File: src/rtl/dac_pair_feed_pkg.sv
// dac_feed_pkg: shared constants, FSM state type and sample conversion for
// the DAC pair feeder.
//   DAC_W          sample width of one DAC half-cycle
//   MIDSCALE       offset-binary zero level driven while idle or starved
//   state_t        feeder FSM states
//   to_offset_bin  two's-complement to offset-binary (MSB invert)
package dac_feed_pkg;

    localparam int unsigned DAC_W = 14;
    localparam logic [DAC_W-1:0] MIDSCALE = 14'h2000;

    typedef enum logic [1:0] {
        IDLE,
        PRIME,
        RUN
    } state_t;

    function automatic logic [DAC_W-1:0] to_offset_bin(input logic [DAC_W-1:0] s);
        return {~s[DAC_W-1], s[DAC_W-2:0]};
    endfunction

endpackage

File: src/rtl/dac_pair_feed_if.sv
// dac_pair_feed_if: valid/ready sample-pair stream into the DAC feeder.
//   in_valid  producer has a pair
//   in_ready  feeder accepts a pair this cycle
//   in_d0     two's-complement sample, first half-cycle
//   in_d1     two's-complement sample, second half-cycle
// Modports: master (producer side), slave (feeder side).
interface dac_pair_feed_if;
    import dac_feed_pkg::*;

    logic             in_valid;
    logic             in_ready;
    logic [DAC_W-1:0] in_d0;
    logic [DAC_W-1:0] in_d1;

    modport master (output in_valid, in_d0, in_d1, input in_ready);
    modport slave  (input in_valid, in_d0, in_d1, output in_ready);

endinterface

File: src/rtl/dac_pair_feed_fifo.sv
// dac_pair_fifo: synchronous first-word-fall-through FIFO for sample pairs.
//   clk, rst_n  clock, asynchronous active-low reset
//   flush       synchronous empty (overrides push/pop)
//   push, wdata write an entry (ignored when full)
//   pop         drop the head entry (ignored when empty)
//   rdata       head entry, valid while not empty
//   count       registered occupancy; full/empty derived from it
module dac_pair_fifo #(
    parameter int unsigned DEPTH_LOG2 = 2,
    parameter int unsigned W          = 28
) (
    input  logic                clk,
    input  logic                rst_n,
    input  logic                flush,
    input  logic                push,
    input  logic [W-1:0]        wdata,
    input  logic                pop,
    output logic [W-1:0]        rdata,
    output logic [DEPTH_LOG2:0] count,
    output logic                full,
    output logic                empty
);

    localparam int unsigned DEPTH = 1 << DEPTH_LOG2;
    localparam logic [DEPTH_LOG2:0] FULL_CNT = {1'b1, {DEPTH_LOG2{1'b0}}};

    logic [W-1:0]          mem [DEPTH];
    logic [DEPTH_LOG2-1:0] wr_ptr;
    logic [DEPTH_LOG2-1:0] rd_ptr;
    logic                  do_push;
    logic                  do_pop;

    assign full    = (count == FULL_CNT);
    assign empty   = (count == '0);
    assign do_push = push && !full;
    assign do_pop  = pop && !empty;
    assign rdata   = mem[rd_ptr];

    always_ff @(posedge clk or negedge rst_n) begin
        if (!rst_n) begin
            wr_ptr <= '0;
            rd_ptr <= '0;
            count  <= '0;
        end else if (flush) begin
            wr_ptr <= '0;
            rd_ptr <= '0;
            count  <= '0;
        end else begin
            if (do_push) wr_ptr <= wr_ptr + 1'b1;
            if (do_pop)  rd_ptr <= rd_ptr + 1'b1;
            if (do_push && !do_pop)      count <= count + 1'b1;
            else if (!do_push && do_pop) count <= count - 1'b1;
        end
    end

    always_ff @(posedge clk) begin
        if (do_push && !flush) mem[wr_ptr] <= wdata;
    end

endmodule

File: src/rtl/dac_pair_feed.sv
// dac_pair_feed: sample-pair feeder for the 14-bit DDR DAC output cells.
// Buffers two's-complement pairs, primes the FIFO full before streaming,
// and presents one registered offset-binary pair per clock.
//   clk, rst_n      DAC clock, asynchronous active-low reset
//   enable          1 = stream, 0 = idle and flush
//   bus             slave side of the input pair stream
//   pattern_sel     select internal ramp (only with DAC_FEED_PATTERN_EN)
//   cnt_clr         synchronous clear of underrun_count
//   data0, data1    offset-binary samples to output cells D1/D2
//   underrun        one-cycle pulse per starved RUN cycle
//   underrun_count  saturating count of underruns
//   running         high in RUN
// Optional build macro: DAC_FEED_PATTERN_EN (ramp test pattern).
module dac_pair_feed
    import dac_feed_pkg::*;
#(
    parameter int unsigned DEPTH_LOG2 = 2,
    parameter int unsigned UCNT_W     = 16
) (
    input  logic              clk,
    input  logic              rst_n,
    input  logic              enable,
    dac_pair_feed_if.slave    bus,
    input  logic              pattern_sel,
    input  logic              cnt_clr,
    output logic [DAC_W-1:0]  data0,
    output logic [DAC_W-1:0]  data1,
    output logic              underrun,
    output logic [UCNT_W-1:0] underrun_count,
    output logic              running
);

    state_t                 state_q, state_d;
    logic                   flush, push, pop, starve, inc;
    logic                   run_active, pat_mode;
    logic [DEPTH_LOG2:0]    fifo_count;
    logic                   fifo_full, fifo_empty;
    logic [2*DAC_W-1:0]     fifo_rdata, pair_q;
    logic                   pop_q, starve_q;

    dac_pair_fifo #(
        .DEPTH_LOG2 (DEPTH_LOG2),
        .W          (2*DAC_W)
    ) u_fifo (
        .clk   (clk),
        .rst_n (rst_n),
        .flush (flush),
        .push  (push),
        .wdata ({bus.in_d0, bus.in_d1}),
        .pop   (pop),
        .rdata (fifo_rdata),
        .count (fifo_count),
        .full  (fifo_full),
        .empty (fifo_empty)
    );

    // Ready depends only on registered state and count, never on pop.
    assign bus.in_ready = (state_q != IDLE) && !fifo_full;
    assign push         = bus.in_valid && bus.in_ready;
    assign running      = (state_q == RUN);
    assign run_active   = (state_q == RUN) && enable;
    assign pop          = run_active && !pat_mode && !fifo_empty;
    assign starve       = run_active && !pat_mode && fifo_empty;
    assign inc          = run_active && !pat_mode && starve_q;

    always_ff @(posedge clk or negedge rst_n) begin
        if (!rst_n) state_q <= IDLE;
        else        state_q <= state_d;
    end

    always_comb begin
        state_d = state_q;
        flush   = 1'b0;
        unique case (state_q)
            IDLE: begin
                flush = 1'b1;
                if (enable) state_d = PRIME;
            end
            // Enter RUN on the edge that fills the FIFO.
            PRIME: begin
                if (fifo_full || (push && fifo_count == {1'b0, {DEPTH_LOG2{1'b1}}}))
                    state_d = RUN;
            end
            RUN: state_d = RUN;
            default: state_d = IDLE;
        endcase
        if (!enable) begin
            state_d = IDLE;
            flush   = 1'b1;
        end
    end

`ifdef DAC_FEED_PATTERN_EN
    logic [DAC_W-1:0] ramp_q;

    assign pat_mode = pattern_sel;

    always_ff @(posedge clk or negedge rst_n) begin
        if (!rst_n)                          ramp_q <= '0;
        else if (state_q == IDLE || !enable) ramp_q <= '0;
        else if (run_active && pat_mode)     ramp_q <= ramp_q + 14'd2;
    end
`else
    logic pattern_unused;

    assign pat_mode       = 1'b0;
    assign pattern_unused = pattern_sel;
`endif

    // Two-stage output: the popped pair (or starvation flag) is staged one
    // clock, then converted into the output registers on the next edge.
    // A staged pair is discarded if the ramp takes over in between.
    always_ff @(posedge clk or negedge rst_n) begin
        if (!rst_n) begin
            pair_q   <= '0;
            pop_q    <= 1'b0;
            starve_q <= 1'b0;
            data0    <= MIDSCALE;
            data1    <= MIDSCALE;
            underrun <= 1'b0;
        end else begin
            pop_q    <= pop;
            starve_q <= starve;
            if (pop) pair_q <= fifo_rdata;
            data0    <= MIDSCALE;
            data1    <= MIDSCALE;
            underrun <= inc;
            if (run_active) begin
`ifdef DAC_FEED_PATTERN_EN
                if (pat_mode) begin
                    data0 <= ramp_q;
                    data1 <= ramp_q + 14'd1;
                end else
`endif
                if (pop_q) begin
                    data0 <= to_offset_bin(pair_q[2*DAC_W-1:DAC_W]);
                    data1 <= to_offset_bin(pair_q[DAC_W-1:0]);
                end
            end
        end
    end

    always_ff @(posedge clk or negedge rst_n) begin
        if (!rst_n)                          underrun_count <= '0;
        else if (cnt_clr)                    underrun_count <= '0;
        else if (inc && underrun_count != '1) underrun_count <= underrun_count + 1'b1;
    end

endmodule

File: src/flat_wrapper.sv
// flat-port wrapper written by rule: the top's interface ports become plain ports
module dac_pair_feed_flat import dac_feed_pkg::*;
#(
    parameter int unsigned DEPTH_LOG2 = 2,
    parameter int unsigned UCNT_W     = 16
)
  (clk, rst_n, enable, pattern_sel, cnt_clr, data0, data1, underrun, underrun_count, running, bus_in_valid, bus_in_d0, bus_in_d1, bus_in_ready);
  dac_pair_feed_if bus_i ();
  input  logic clk;
  input  logic rst_n;
  input  logic enable;
  input  logic pattern_sel;
  input  logic cnt_clr;
  output logic [DAC_W-1:0] data0;
  output logic [DAC_W-1:0] data1;
  output logic underrun;
  output logic [UCNT_W-1:0] underrun_count;
  output logic running;
  input wire logic [$bits(bus_i.in_valid)-1:0] bus_in_valid;
  input wire logic [$bits(bus_i.in_d0)-1:0] bus_in_d0;
  input wire logic [$bits(bus_i.in_d1)-1:0] bus_in_d1;
  output wire logic [$bits(bus_i.in_ready)-1:0] bus_in_ready;
  assign bus_i.in_valid = bus_in_valid;
  assign bus_i.in_d0 = bus_in_d0;
  assign bus_i.in_d1 = bus_in_d1;
  assign bus_in_ready = bus_i.in_ready;
  dac_pair_feed #(.DEPTH_LOG2(DEPTH_LOG2), .UCNT_W(UCNT_W)) u_core (.clk(clk), .rst_n(rst_n), .enable(enable), .bus(bus_i), .pattern_sel(pattern_sel), .cnt_clr(cnt_clr), .data0(data0), .data1(data1), .underrun(underrun), .underrun_count(underrun_count), .running(running));
endmodule
File: config.mk
export PLATFORM = asap7
export DESIGN_NAME = dac_pair_feed_flat
export DESIGN_NICKNAME = d
export VERILOG_FILES = /design/src/rtl/dac_pair_feed_pkg.sv /design/src/rtl/dac_pair_feed_if.sv /design/src/rtl/dac_pair_feed_fifo.sv /design/src/rtl/dac_pair_feed.sv /design/src/flat_wrapper.sv
export SDC_FILE = /design/constraint.sdc
export NUM_CORES = 1
export LEC_CHECK = 0
export ABC_AREA = 1
export CORE_MARGIN = 1
export CORE_UTILIZATION = 55
export CORNER = WC
export DETAILED_ROUTE_END_ITERATION = 6
export DONT_BUFFER_PORTS = 1
export GPL_ROUTABILITY_DRIVEN = 1
export GPL_TIMING_DRIVEN = 1
export MAX_ROUTING_LAYER = M5
export PLACE_DENSITY = 0.76
export SETUP_SLACK_MARGIN = 50.0
export SLEW_MARGIN = 10
export SYNTH_ARGS = -nofsm -noshare
export SYNTH_HDL_FRONTEND = slang
export SYNTH_SLANG_ARGS = --single-unit
File: constraint.sdc
# times in ps, capacitances in fF
create_clock -name clk -period 400 [get_ports clk]
set_clock_uncertainty 20 [all_clocks]
set_input_delay 80 -clock clk [delete_from_list [all_inputs] [get_ports clk]]
set_output_delay 80 -clock clk [all_outputs]
set_load 5 [all_outputs]
==> results.md, run 1 <==
* Status: finished, violations left
* Failing checks: setup timing
* CTS tree: built
* Final-stage net count at 1280
* Fin crit period at 450 ps
* Adder-Cell Fraction of Synth Area at 0%
* Fin. Hold Viols at 0
* Final wirelength at 2.57 mm
* Clock share of power at 26.7%
* Top cell family by delay on the critical path: simple AND/OR/NAND/NOR gates
* Cell mode on critical path: OAI21x1
* Power per cell area at 8490 nW/um^2
* Req. time, crit path at 479 ps
* Io pins at 81
* Internal power at 0.00100 W
* Buf+Inv Stages, Crit Path at 2
* Port Buffers at 0
* Initial DRT Pass Iterations at 3
* Largest net degree at the start of global routing at 83
* Die Area at 306 um^2
* Synthesized instance count at 909
* RD Place Congestion at 0.586
* Core area at 238 um^2
* Setup violations, final at 172
* Crit path launch type: flop
* M3 usage at 20.8%
* Die X at 17.5 um
* Simple-gate share of the synthesized area at 16.9%
* Busiest metal layer after global routing: M2
* Arrival time worst endpoint at 529 ps
* Worst setup EP type: flop
* Layout cell share with drive strength beyond 1 at 37.6%
* Vias in the first global route at 8142
* Wire per inst at 1.87 um
* Slew HR at 34.8%
* Initial core utilization at 55.5%
* Synthesized area at 132 um^2
* CTS buffer count at 17
* Sequential share of power at 49.2%
* DP Wirelength at 1.58 mm
* Placed Cells at 1143
* Sw frac at 30.4%
* Net Sw Power at 0.000440 W
* CTS clk-pin slew, worst paths at 28 ps
* LEAKAGE at 2340 nW
* Gr ovfl total at 0
* Post-synthesis compound-gate area fraction at 25.2%
* Largest family of logic cells by synthesized area: compound AO/OA/AOI/OAI gates
* M2 usage at 23.7%
* Inserted Diodes at 0
* Syn-to-layout area delta at 29.1%
* Comb pwr share at 24.2%
* DRT iter0 DRCs at 181
* Worst Hold Class: in2reg
* GRT Total Usage at 13.1%
* M4 track demand over resource at 2.05%
* Power, Total at 0.00145 W
* Library cells used by synthesis at 34
* RSZ-0062 raised after global routing: yes
* Max clock buf depth at 2
* Peak supply drop at 3.93 mV
* Chip height at 17.5 um
* Cell row count at 57
* First-pass GRT wire length at 3.98 mm
* Slew @ Worst Pin at 209 ps
* XOR/XNOR Fraction of Synth Area at 0.486%
* DR vias at 8980
* CP max-delay cell: DFFASRHQNx1
* Achievable Freq at 2.22 GHz
* Via/cell ratio at 6.54
* CP cell instances: NAND2x2 > OAI21x1 > BUFx2 > NOR2x2 > AND2x4 > AND3x4 > BUFx12f > NAND2x1 > OAI21x1
* Yosys warnings at 1
* Setup ws final at -49.5 ps
* Seq/Total Area, Yosys at 48.9%
* Delay of the slowest cell on the worst path at 109 ps
* Final Cycle Share at 112%
* Critical path class: reg2reg
* Drt drc at 0
* Worst-path fanout max at 14
* CTS sink count at 196
* Fin. max-slew vios at 0
* H-tree lvl count at 4
* Worst skew pair latency at 129 ps
* Flops & latches, synth at 196
* Clock root cell: BUFx4
* Max Cap Viol at 0
* Fin cells at 1373
* DRT antenna net count at 0
* Avg Cell Area, Syn at 0.145 um^2
## worst register-to-register path: cells and delay by family, from the launching register on
family	cells	stage delay [ps]
flip-flops	1	109
AND/OR/NAND/NOR	5	176
AO/OA/AOI/OAI	2	38
buffers and inverters	2	81
## power groups by stage
stage	logic (W)	registers, W	clock network, W
after floorplan	0.000252	0.000714	0
after global placement	0.000277	0.000723	0
after detailed placement	0.000283	0.000726	0
after CTS	0.000325	0.000710	0.000388
after global routing	0.000369	0.000719	0.000401
final	0.000349	0.000710	0.000385
## Yosys cell counts
master,n,area (um^2)
OR3x1,1,0.0875
INVx1,86,3.76
BUFx3,4,0.350
OA22x2,1,0.146
OAI21x1,126,14.7
BUFx6f,1,0.146
AND4x1,1,0.102
INVx3,1,0.0729
OR2x2,1,0.0875
NAND3x2,1,0.292
NAND2x1,134,11.7
BUFx12f,12,3.15
AND3x1,35,3.06
DFFHQNx1,112,32.7
XOR2x2,3,0.481
OAI22x1,2,0.292
AND3x2,1,0.102
AND3x4,3,0.612
DFFASRHQNx1,84,31.8
INVx2,9,0.525
AND2x2,9,0.787
AND2x4,2,0.292
NOR2x2,5,0.729
TIEHIx1,1,0.0437
AO21x1,156,13.6
BUFx4f,9,1.05
AOI21x1,11,1.28
NAND3x1,6,0.962
XNOR2x2,1,0.160
AND2x6,1,0.175
NOR2x1,18,1.57
BUFx2,29,2.11
OA21x2,31,3.16
NAND2x2,12,1.75
## metrics by stage
stage	setup WS [ps]	TNS [ps]	hold WS, ps	utilization [%]	cell area (um^2)
after floorplan	-47.0	-4416	17.2	-	138
after global placement	-24.5	-1780	27.2	59.8	142
after detailed placement	-29.7	-2419	29.9	59.8	142
after CTS	-45.2	-5089	0.151	68.3	162
after global routing	-62.7	-8390	1.82	71.6	170
final	-49.5	-6127	4.84	71.6	170
## state kept, by name (all words and copies together), names as in the netlist
signal / flops
u_core.starve_q: 1
u_core.pair_q: 28
u_core.u_fifo.mem: 112
u_core.data0: 14
u_core.state_q: 2
u_core.underrun_count: 16
u_core.underrun: 1
u_core.u_fifo.rd_ptr: 2
u_core.data1: 14
u_core.u_fifo.wr_ptr: 2
u_core.u_fifo.count: 3
u_core.pop_q: 1
## per-layer routing
metal	up-vias	wire [um]
M5	0	58
M3	401	1320
M1	3554	-
M6	0	0
M7	-	0
M4	56	191
M2	4969	994
## kinds of logic after synthesis
| group | count (synthesis) |
|---|---|
| other | 1 |
| buffers and inverters | 151 |
| AOI/OAI and AO/OA | 327 |
| and+or+nand+nor | 230 |
| DFF | 196 |
| xor gates and xnor gates | 4 |
## final timing paths
check                                         startpoint                        to  slack, ps  depth (start not counted)
worst max-delay path                   u_core.state_q[1]  u_core.u_fifo.mem[0][11]        -50                          9
worst min-delay path                        bus_in_d0[9]  u_core.u_fifo.mem[0][23]          5                          4
worst max register to register         u_core.state_q[1]  u_core.u_fifo.mem[0][11]        -50                          9
worst min register to register  u_core.u_fifo.mem[2][27]  u_core.u_fifo.mem[2][27]         54                          1
max in group asynchronous                          rst_n           u_core.data0[1]        228                          5
min in group asynchronous                          rst_n          u_core.data0[13]         22                          5
## what timing repair did
| action | 4_1_cts | 5_1_grt |
|---|---|---|
| pin swaps | 11 | 29 |
| setup endpoints to repair | 238 | 238 |
| cloned | 6 | 6 |
| hold buffers | 95 | 11 |
| endpoints found under the hold margin | 218 | 24 |
| setup buffers | 35 | 45 |
## placed cells by master (no fill, tap or decap), types with 11 or more instances in the layout
master,synthesis,routed
NAND2x1,134,113
INVx1,86,41
TIEHIx1,1,84
AOI21x1,11,11
BUFx2,29,189
NAND2x2,12,33
OAI21x1,126,127
INVx2,9,40
BUFx10,0,16
AND3x1,35,34
NOR2x1,18,15
OA21x2,31,31
BUFx6f,1,36
BUFx3,4,42
DFFHQNx1,112,112
DFFASRHQNx1,84,84
BUFx12f,12,19
AO21x1,156,156
## area by class of cell
| type | count | area (um^2) |
|---|---|---|
| Multi-Input combinational cell | 562 | 58.2 |
| Tap cell | 114 | 3.32 |
| Sequential cell | 196 | 64.5 |
| Fill cell | 1067 | 67.4 |
| Tie cell | 84 | 3.67 |
| Clock inverter | 13 | 2.73 |
| Clock buffer | 19 | 4.24 |
| Inverter | 96 | 5.51 |
| Timing Repair Buffer | 289 | 28.2 |
Power figures use the tool's default switching activity.
==> run 2: changes to the inputs <==
- ABC_AREA: 1 -> unset
==> results.md, run 2 <==
* Final Cycle Share at 115% (+2.6 points)
* CP max-delay cell: DFFASRHQNx1
* R2R cell count at 8 (-1)
* Synth top area share at 26.1% (+1.4 points)
* Die X at 17.1 um (-2.4%)
* Chip height at 17.1 um (-2.4%)
* Sequential share of power at 45.8% (-3.4 points)
* Initial core utilization at 56.1% (+0.55 points)
* Most frequent cells in the layout: BUFx2, AO21x1, DFFHQNx1, NOR2x2
* GRT Total Usage at 13.9% (+0.89 points)
* Synthesized area at 125 um^2 (-5.3%)
* Net Sw Power at 0.000443 W (+0.64%)
* Worst Hold Launch: enable
* Slew @ Worst Pin at 258 ps (+48.9 ps)
* Fin. Hold Viols at 0 (unchanged)
* Comb pwr share at 29.7% (+5.5 points)
* Sw frac at 29.1% (-1.3 points)
* First-pass GRT wire length at 3.97 mm (-0.35%)
* Core area at 223 um^2 (-6.2%)
* Arrival time worst endpoint at 360 ps (-169 ps)
* Primary FF master, synth: DFFHQNx1
* DRT iter0 DRCs at 169 (-6.6%)
* DP Wirelength at 1.47 mm (-7.4%)
* Achievable Freq at 2.17 GHz (-2.2%)
* Max Cap Viol at 0 (unchanged)
* Avg Cell Area, Syn at 0.140 um^2 (-3.2%)
* Largest net degree at the start of global routing at 83 (unchanged)
* Layout cell share with drive strength beyond 1 at 47.9% (+10 points)
* Max reg flops at 112 (unchanged)
* RD Place Congestion at 0.568 (-3.1%)
* Final wirelength at 2.55 mm (-0.66%)
* Leading cell types by count after synthesis: AO21x1, NOR2x1, INVx1, DFFHQNx1, DFFASRHQNx1
* Power, Total at 0.00152 W (+5.2%)
* Fin crit period at 460 ps (+10.3 ps)
* CTS tree: built
* CTS buffer count at 17 (unchanged)
* Synth top area cells: DFFHQNx1, DFFASRHQNx1, AO21x1
* Syn-to-layout area delta at 35.9%
* Slew HR at 19.5% (-15 points)
* Port Buffers at 0 (unchanged)
* Wire per inst at 1.93 um (+3.4%)
* Worst-path fanout max at 3 (-11)
* Io pins at 81 (unchanged)
* Drt drc at 0 (unchanged)
* Crit path launch type: flop
* Reg-to-Reg End: u_core.u_fifo.count[2]
* CP cell instances: BUFx6f > NAND2x2 > BUFx3 > OA21x2
* Filler cells at 923 (-13%)
* Failing checks: setup timing
* CTS sink count at 196 (unchanged)
* Status: finished, violations left
* Count leader, synth: AO21x1
* DR vias at 8736 (-2.7%)
* Worst Hold Path EP: u_core.u_fifo.mem[0][11]
* WHS at 11.5 ps (+6.66 ps)
* Max clock buf depth at 2 (unchanged)
* Initial DRT Pass Iterations at 4 (+1)
* Flops & latches, synth at 196 (unchanged)
* Vias in the first global route at 8182 (+0.49%)
* Library cells used by synthesis at 31 (-8.8%)
* Largest regs: u_core.u_fifo.mem (112), u_core.pair_q (28), u_core.underrun_count (16)
* Delay of the slowest cell on the worst path at 103 ps (-6 ps)
* Via/cell ratio at 6.62 (+1.3%)
* Inserted Diodes at 0 (unchanged)
* Worst Hold Class: in2reg
* Synthesized instance count at 890 (-2.1%)
* Layout Utilization at 76.2% (+4.5 points)
* Final-stage net count at 1230 (-3.9%)
* Peak supply drop at 3.37 mV (-14%)
* Critical path class: reg2out
* Worst skew pair latency at 126 ps (-3 ps)
* H-tree lvl count at 4 (unchanged)
* Req. time, crit path at 300 ps (-179 ps)
* Hold depth at 3 (-1)
* CTS clk-pin slew, worst paths at 28 ps (about the same)
* Seq/Total Area, Yosys at 51.6% (+2.7 points)
* Internal power at 0.00108 W (+7.3%)
* R2r setup slk at -53 ps (-3 ps)
* Ys async rst share at 42.9% (unchanged)
* Gr ovfl total at 0 (unchanged)
* Clock share of power at 24.5% (-2.2 points)
* Setup violations, final at 197 (+15%)
* Clock root cell: BUFx4
* Power per cell area at 8960 nW/um^2 (+5.6%)
* Setup ws final at -59.8 ps (-10.3 ps)
* Die Area at 291 um^2 (-4.7%)
* RSZ-0062 raised after global routing: yes
* Worst setup EP type: output pin
* Post-synth top area cell: DFFHQNx1
* Yosys warnings at 1 (unchanged)
* Reg-to-reg startpoint: u_core.u_fifo.count[1]
* Fin. max-slew vios at 0 (unchanged)
* Cell row count at 55 (-3.5%)
* Most flops, register: u_core.u_fifo.mem
* Most common cell after layout, fill and taps aside: BUFx2
* DRT antenna net count at 0 (unchanged)
* LEAKAGE at 2500 nW (+6.8%)
run 2: cell count changes in the layout (fill, tap and decap cells not counted), moves of 27 or more:
cell,change
OA211x2,+57
INVx1,+28
AND2x2,+30
NAND2x2,-29
BUFx2,-44
NAND2x1,-77
NOR2x2,+103
OAI21x1,-122
OA21x2,-27
run 2: how the worst max path moves through the flow:
stage	from	end	depth (start not counted)	slack, ps
3_5_place_dp	u_core.state_q[0]	u_core.u_fifo.mem[3][9]	6	-46
3_3_place_gp	u_core.state_q[0]	u_core.u_fifo.mem[3][20]	6	-42
6_report	u_core.state_q[1]	bus_in_ready	4	-60
4_1_cts	u_core.state_q[1]	bus_in_ready	4	-61
5_1_grt	u_core.state_q[1]	bus_in_ready	4	-74
2_1_floorplan	u_core.underrun_count[0]	u_core.underrun_count[15]	5	-75
run 2: area by class of cell:
type,count,area [um^2],area share (%)
inverters,115,6.12,3.61
flip-flops and latches,196,64.5,38.0
multi-input cells,524,57.3,33.8
repair buffers,258,29.2,17.2
clock buffers,22,4.77,2.81
well taps,110,3.21,1.89
tie cells,84,3.67,2.16
clock inverters,10,1.02,0.601
run 2: metrics by stage:
step	setup slack (ps)	cell area [um^2]	std cells	TNS, ps
final	-59.8	170	1319	-7254
after global routing	-73.8	170	1319	-8754
after CTS	-61.4	167	1299	-5794
after detailed placement	-46.5	140	1117	-4449
after global placement	-42.3	140	1117	-4037
after floorplan	-74.7	136	973	-5227
run 2: cell families (layout without fill, tap and decap cells):
| kind of cell | Yosys count | after routing | share of synthesized area [%] |
|---|---|---|---|
| buf+inv | 170 | 405 | 8.00 |
| simple gates | 270 | 271 | 19.6 |
| compound gates | 244 | 244 | 19.6 |
| other cells | 1 | 84 | 0.0350 |
| flops | 196 | 196 | 51.6 |
| xor+xnor | 9 | 9 | 1.16 |
run 2: power by group through the flow:
stage          clock network (W)  registers, W  logic (W)
2_1_floorplan                  0      0.000696   0.000338
3_3_place_gp                   0      0.000700   0.000366
3_5_place_dp                   0      0.000703   0.000372
4_1_cts                 0.000374      0.000697   0.000439
5_1_grt                 0.000387      0.000703   0.000472
6_report                0.000373      0.000697   0.000451
run 2: worst max-delay path, delay by kind of cell, from the launching register on:
kind,cells,cell delay (ps)
buf+inv,2,66
flops,1,103
simple gates,1,16
compound gates,1,47
run 2: routing by layer:
metal  GRT usage, %  routed length [um]
M2             24.0                 894
M3             23.4                1350
M4             2.18                 249
M5             2.40                  53
M6                -                   0
M7                -                   0
run 2: repair_timing:
item                                    4_1_cts  5_1_grt
pin swaps                                    25       16
endpoints found under the setup margin      230      242
setup buffers                                35       11
cloned                                       18        3
endpoints found under the hold margin       221       19
hold buffers                                 97        6
==> run 3: changes to the inputs <==
- CORE_MARGIN: 1 -> 3
==> results.md, run 3 (synthesis gave the netlist of run 2 again) <==
* M4 wire len at 299 um (+20%)
* Hold depth at 3 (unchanged)
* Largest net degree at the start of global routing at 83 (unchanged)
* H-tree lvl count at 4 (unchanged)
* Final wirelength at 2.83 mm (+11%)
* CTS buffer count at 17 (unchanged)
* Drt drc at 0 (unchanged)
* Initial core utilization at 57.1% (+1.0 points)
* Setup ws final at -69.5 ps (-9.69 ps)
* Fin crit period at 470 ps (+9.69 ps)
* First-pass GRT wire length at 4.29 mm (+8.0%)
* Fin area at 171 um^2 (+0.51%)
* Slew HR at 48.7% (+29 points)
* Wire per inst at 2.15 um (+11%)
* Die Area at 444 um^2 (+52%)
* Worst Hold Path EP: u_core.u_fifo.mem[1][21]
* Cell row count at 54 (-1.8%)
* R2R cell count at 6 (-2)
* Layout cell share with drive strength beyond 1 at 49.7% (+1.8 points)
* Largest regs: u_core.u_fifo.mem (112), u_core.pair_q (28), u_core.underrun_count (16)
* Initial DRT Pass Iterations at 4 (unchanged)
* Chip height at 21.1 um (+23%)
* Fin. max-slew vios at 0 (unchanged)
* Req. time, crit path at 300 ps (about the same)
* DRT antenna net count at 0 (unchanged)
* RD Place Congestion at 0.547 (-3.6%)
* Peak supply drop at 3.66 mV (+8.6%)
* Worst Hold Launch: bus_in_d0[7]
* Worst setup EP type: output pin
* Critical path class: reg2out
* DP Worst Slack at -60.4 ps (-13.9 ps)
* Slew @ Worst Pin at 164 ps (-93.4 ps)
* Max clock buf depth at 2 (unchanged)
* Most common cell after layout, fill and taps aside: AO21x1
* Final setup TNS at -7172 ps (+81.7 ps)
* CP cell instances: BUFx6f > NAND2x2 > BUFx3 > OA21x2
* RSZ-0062 raised after global routing: yes
* Io pins at 81 (unchanged)
* Highest routed layer: M5
* Clock root cell: BUFx4
* DR vias at 8797 (+0.70%)
* Achievable Freq at 2.13 GHz (-2.1%)
* Vias in the first global route at 8139 (-0.53%)
* CP max-delay cell: DFFASRHQNx1
* CTS sink count at 196 (unchanged)
* Buf+Inv Stages, Crit Path at 2 (unchanged)
* Reg-to-Reg End: u_core.underrun_count[15]
* Max reg flops at 112 (unchanged)
* Gr ovfl total at 0 (unchanged)
* LEAKAGE at 2510 nW (+0.36%)
* Die X at 21.1 um (+23%)
* Setup violations, final at 197 (unchanged)
* Core area at 219 um^2 (-1.8%)
* Delay of the slowest cell on the worst path at 107 ps (+5 ps)
* Arrival time worst endpoint at 370 ps (+10 ps)
* Port Buffers at 0 (unchanged)
* Most frequent cells in the layout: AO21x1, BUFx2, NOR2x2, DFFHQNx1
* Critical path depth in cells at 4 (unchanged)
* DP Wirelength at 1.63 mm (+11%)
* Final-stage net count at 1227 (-0.24%)
* Power per cell area at 8880 nW/um^2 (-0.90%)
* CTS clk-pin slew, worst paths at 26 ps (-2 ps)
* Crit path launch type: flop
* CTS tree: built
* Wire length on M2 at 957 um (+7.0%)
* Worst-path fanout max at 3 (unchanged)
* Inserted Diodes at 0 (unchanged)
* GRT Total Usage at 9.81% (-4.1 points)
* Syn-to-layout area delta at 36.6%
* Fin. Hold Viols at 0 (unchanged)
* Reg-to-reg startpoint: u_core.state_q[1]
* Final Cycle Share at 117% (+2.4 points)
* Top cell family by delay on the critical path: flip-flops
* Max Cap Viol at 0 (unchanged)
* Status: finished, violations left
* Placed Area at 139 um^2 (-1.2%)
* Worst skew pair latency at 126 ps (about the same)
* R2r setup slk at -67 ps (-14 ps)
* Worst Hold Class: in2reg
* Layout Utilization at 78.0% (+1.8 points)
* Via/cell ratio at 6.69 (+1.1%)
* Failing checks: setup timing
* Most flops, register: u_core.u_fifo.mem
* DRT iter0 DRCs at 180 (+6.5%)
* M3 WL post-DR at 1.51 mm (+12%)
==> run 3: worst max path at each step <==
stage | start | end | slack (ps)
5_1_grt | u_core.state_q[0] | bus_in_ready | -83
4_1_cts | u_core.state_q[0] | bus_in_ready | -84
6_report | u_core.state_q[0] | bus_in_ready | -70
3_5_place_dp | u_core.state_q[0] | u_core.u_fifo.mem[0][27] | -60
2_1_floorplan | u_core.underrun_count[0] | u_core.underrun_count[15] | -75
3_3_place_gp | u_core.state_q[0] | u_core.u_fifo.mem[0][2] | -55
==> run 3: cell type report <==
| cell class | instances | area, um^2 |
|---|---|---|
| fill | 893 | 48.2 |
| timing repair buffer | 256 | 28.7 |
| inverter | 115 | 6.23 |
| clock inverter | 7 | 1.09 |
| multi-input combinational | 523 | 58.4 |
| tie | 84 | 3.67 |
| tap | 108 | 3.15 |
| sequential | 196 | 64.5 |
| clock buffer | 25 | 4.87 |
==> run 3: per-layer routing <==
metal / up-vias / track usage (%)
M1: 3409 / -
M2: 4826 / 15.4
M3: 491 / 16.8
M4: 71 / 2.73
M5: 0 / 1.34
M6: 0 / -
M7: - / -
==> run 3: worst min-delay path, stage by stage <==
cell and delay, ps:
BUFx2 23, BUFx2 34, AO21x1 34
==> run 3: timing repair <==
action | in CTS | in global routing
endpoints found under the setup margin | 241 | 241
hold endpoints to repair | 222 | 14
setup buffers | 40 | 15
cloned | 22 | 1
hold buffers | 96 | 5
pin swaps | 19 | 15
==> run 3: per-stage QoR <==
step                      instances  hold slack (ps)  total power [W]
after floorplan                 973             17.2          0.00103
after global placement         1103             32.5          0.00106
after detailed placement       1103             31.9          0.00106
after CTS                      1293            0.188          0.00149
after global routing           1314             1.68          0.00156
final                          1314             6.21          0.00151
==> run 3: power breakdown <==
group | switching (W) | total (W) | internal (W)
combinational | 0.000164 | 0.000443 | 0.000277
clock | 0.000165 | 0.000369 | 0.000204
sequential | 0.000114 | 0.000704 | 0.000589
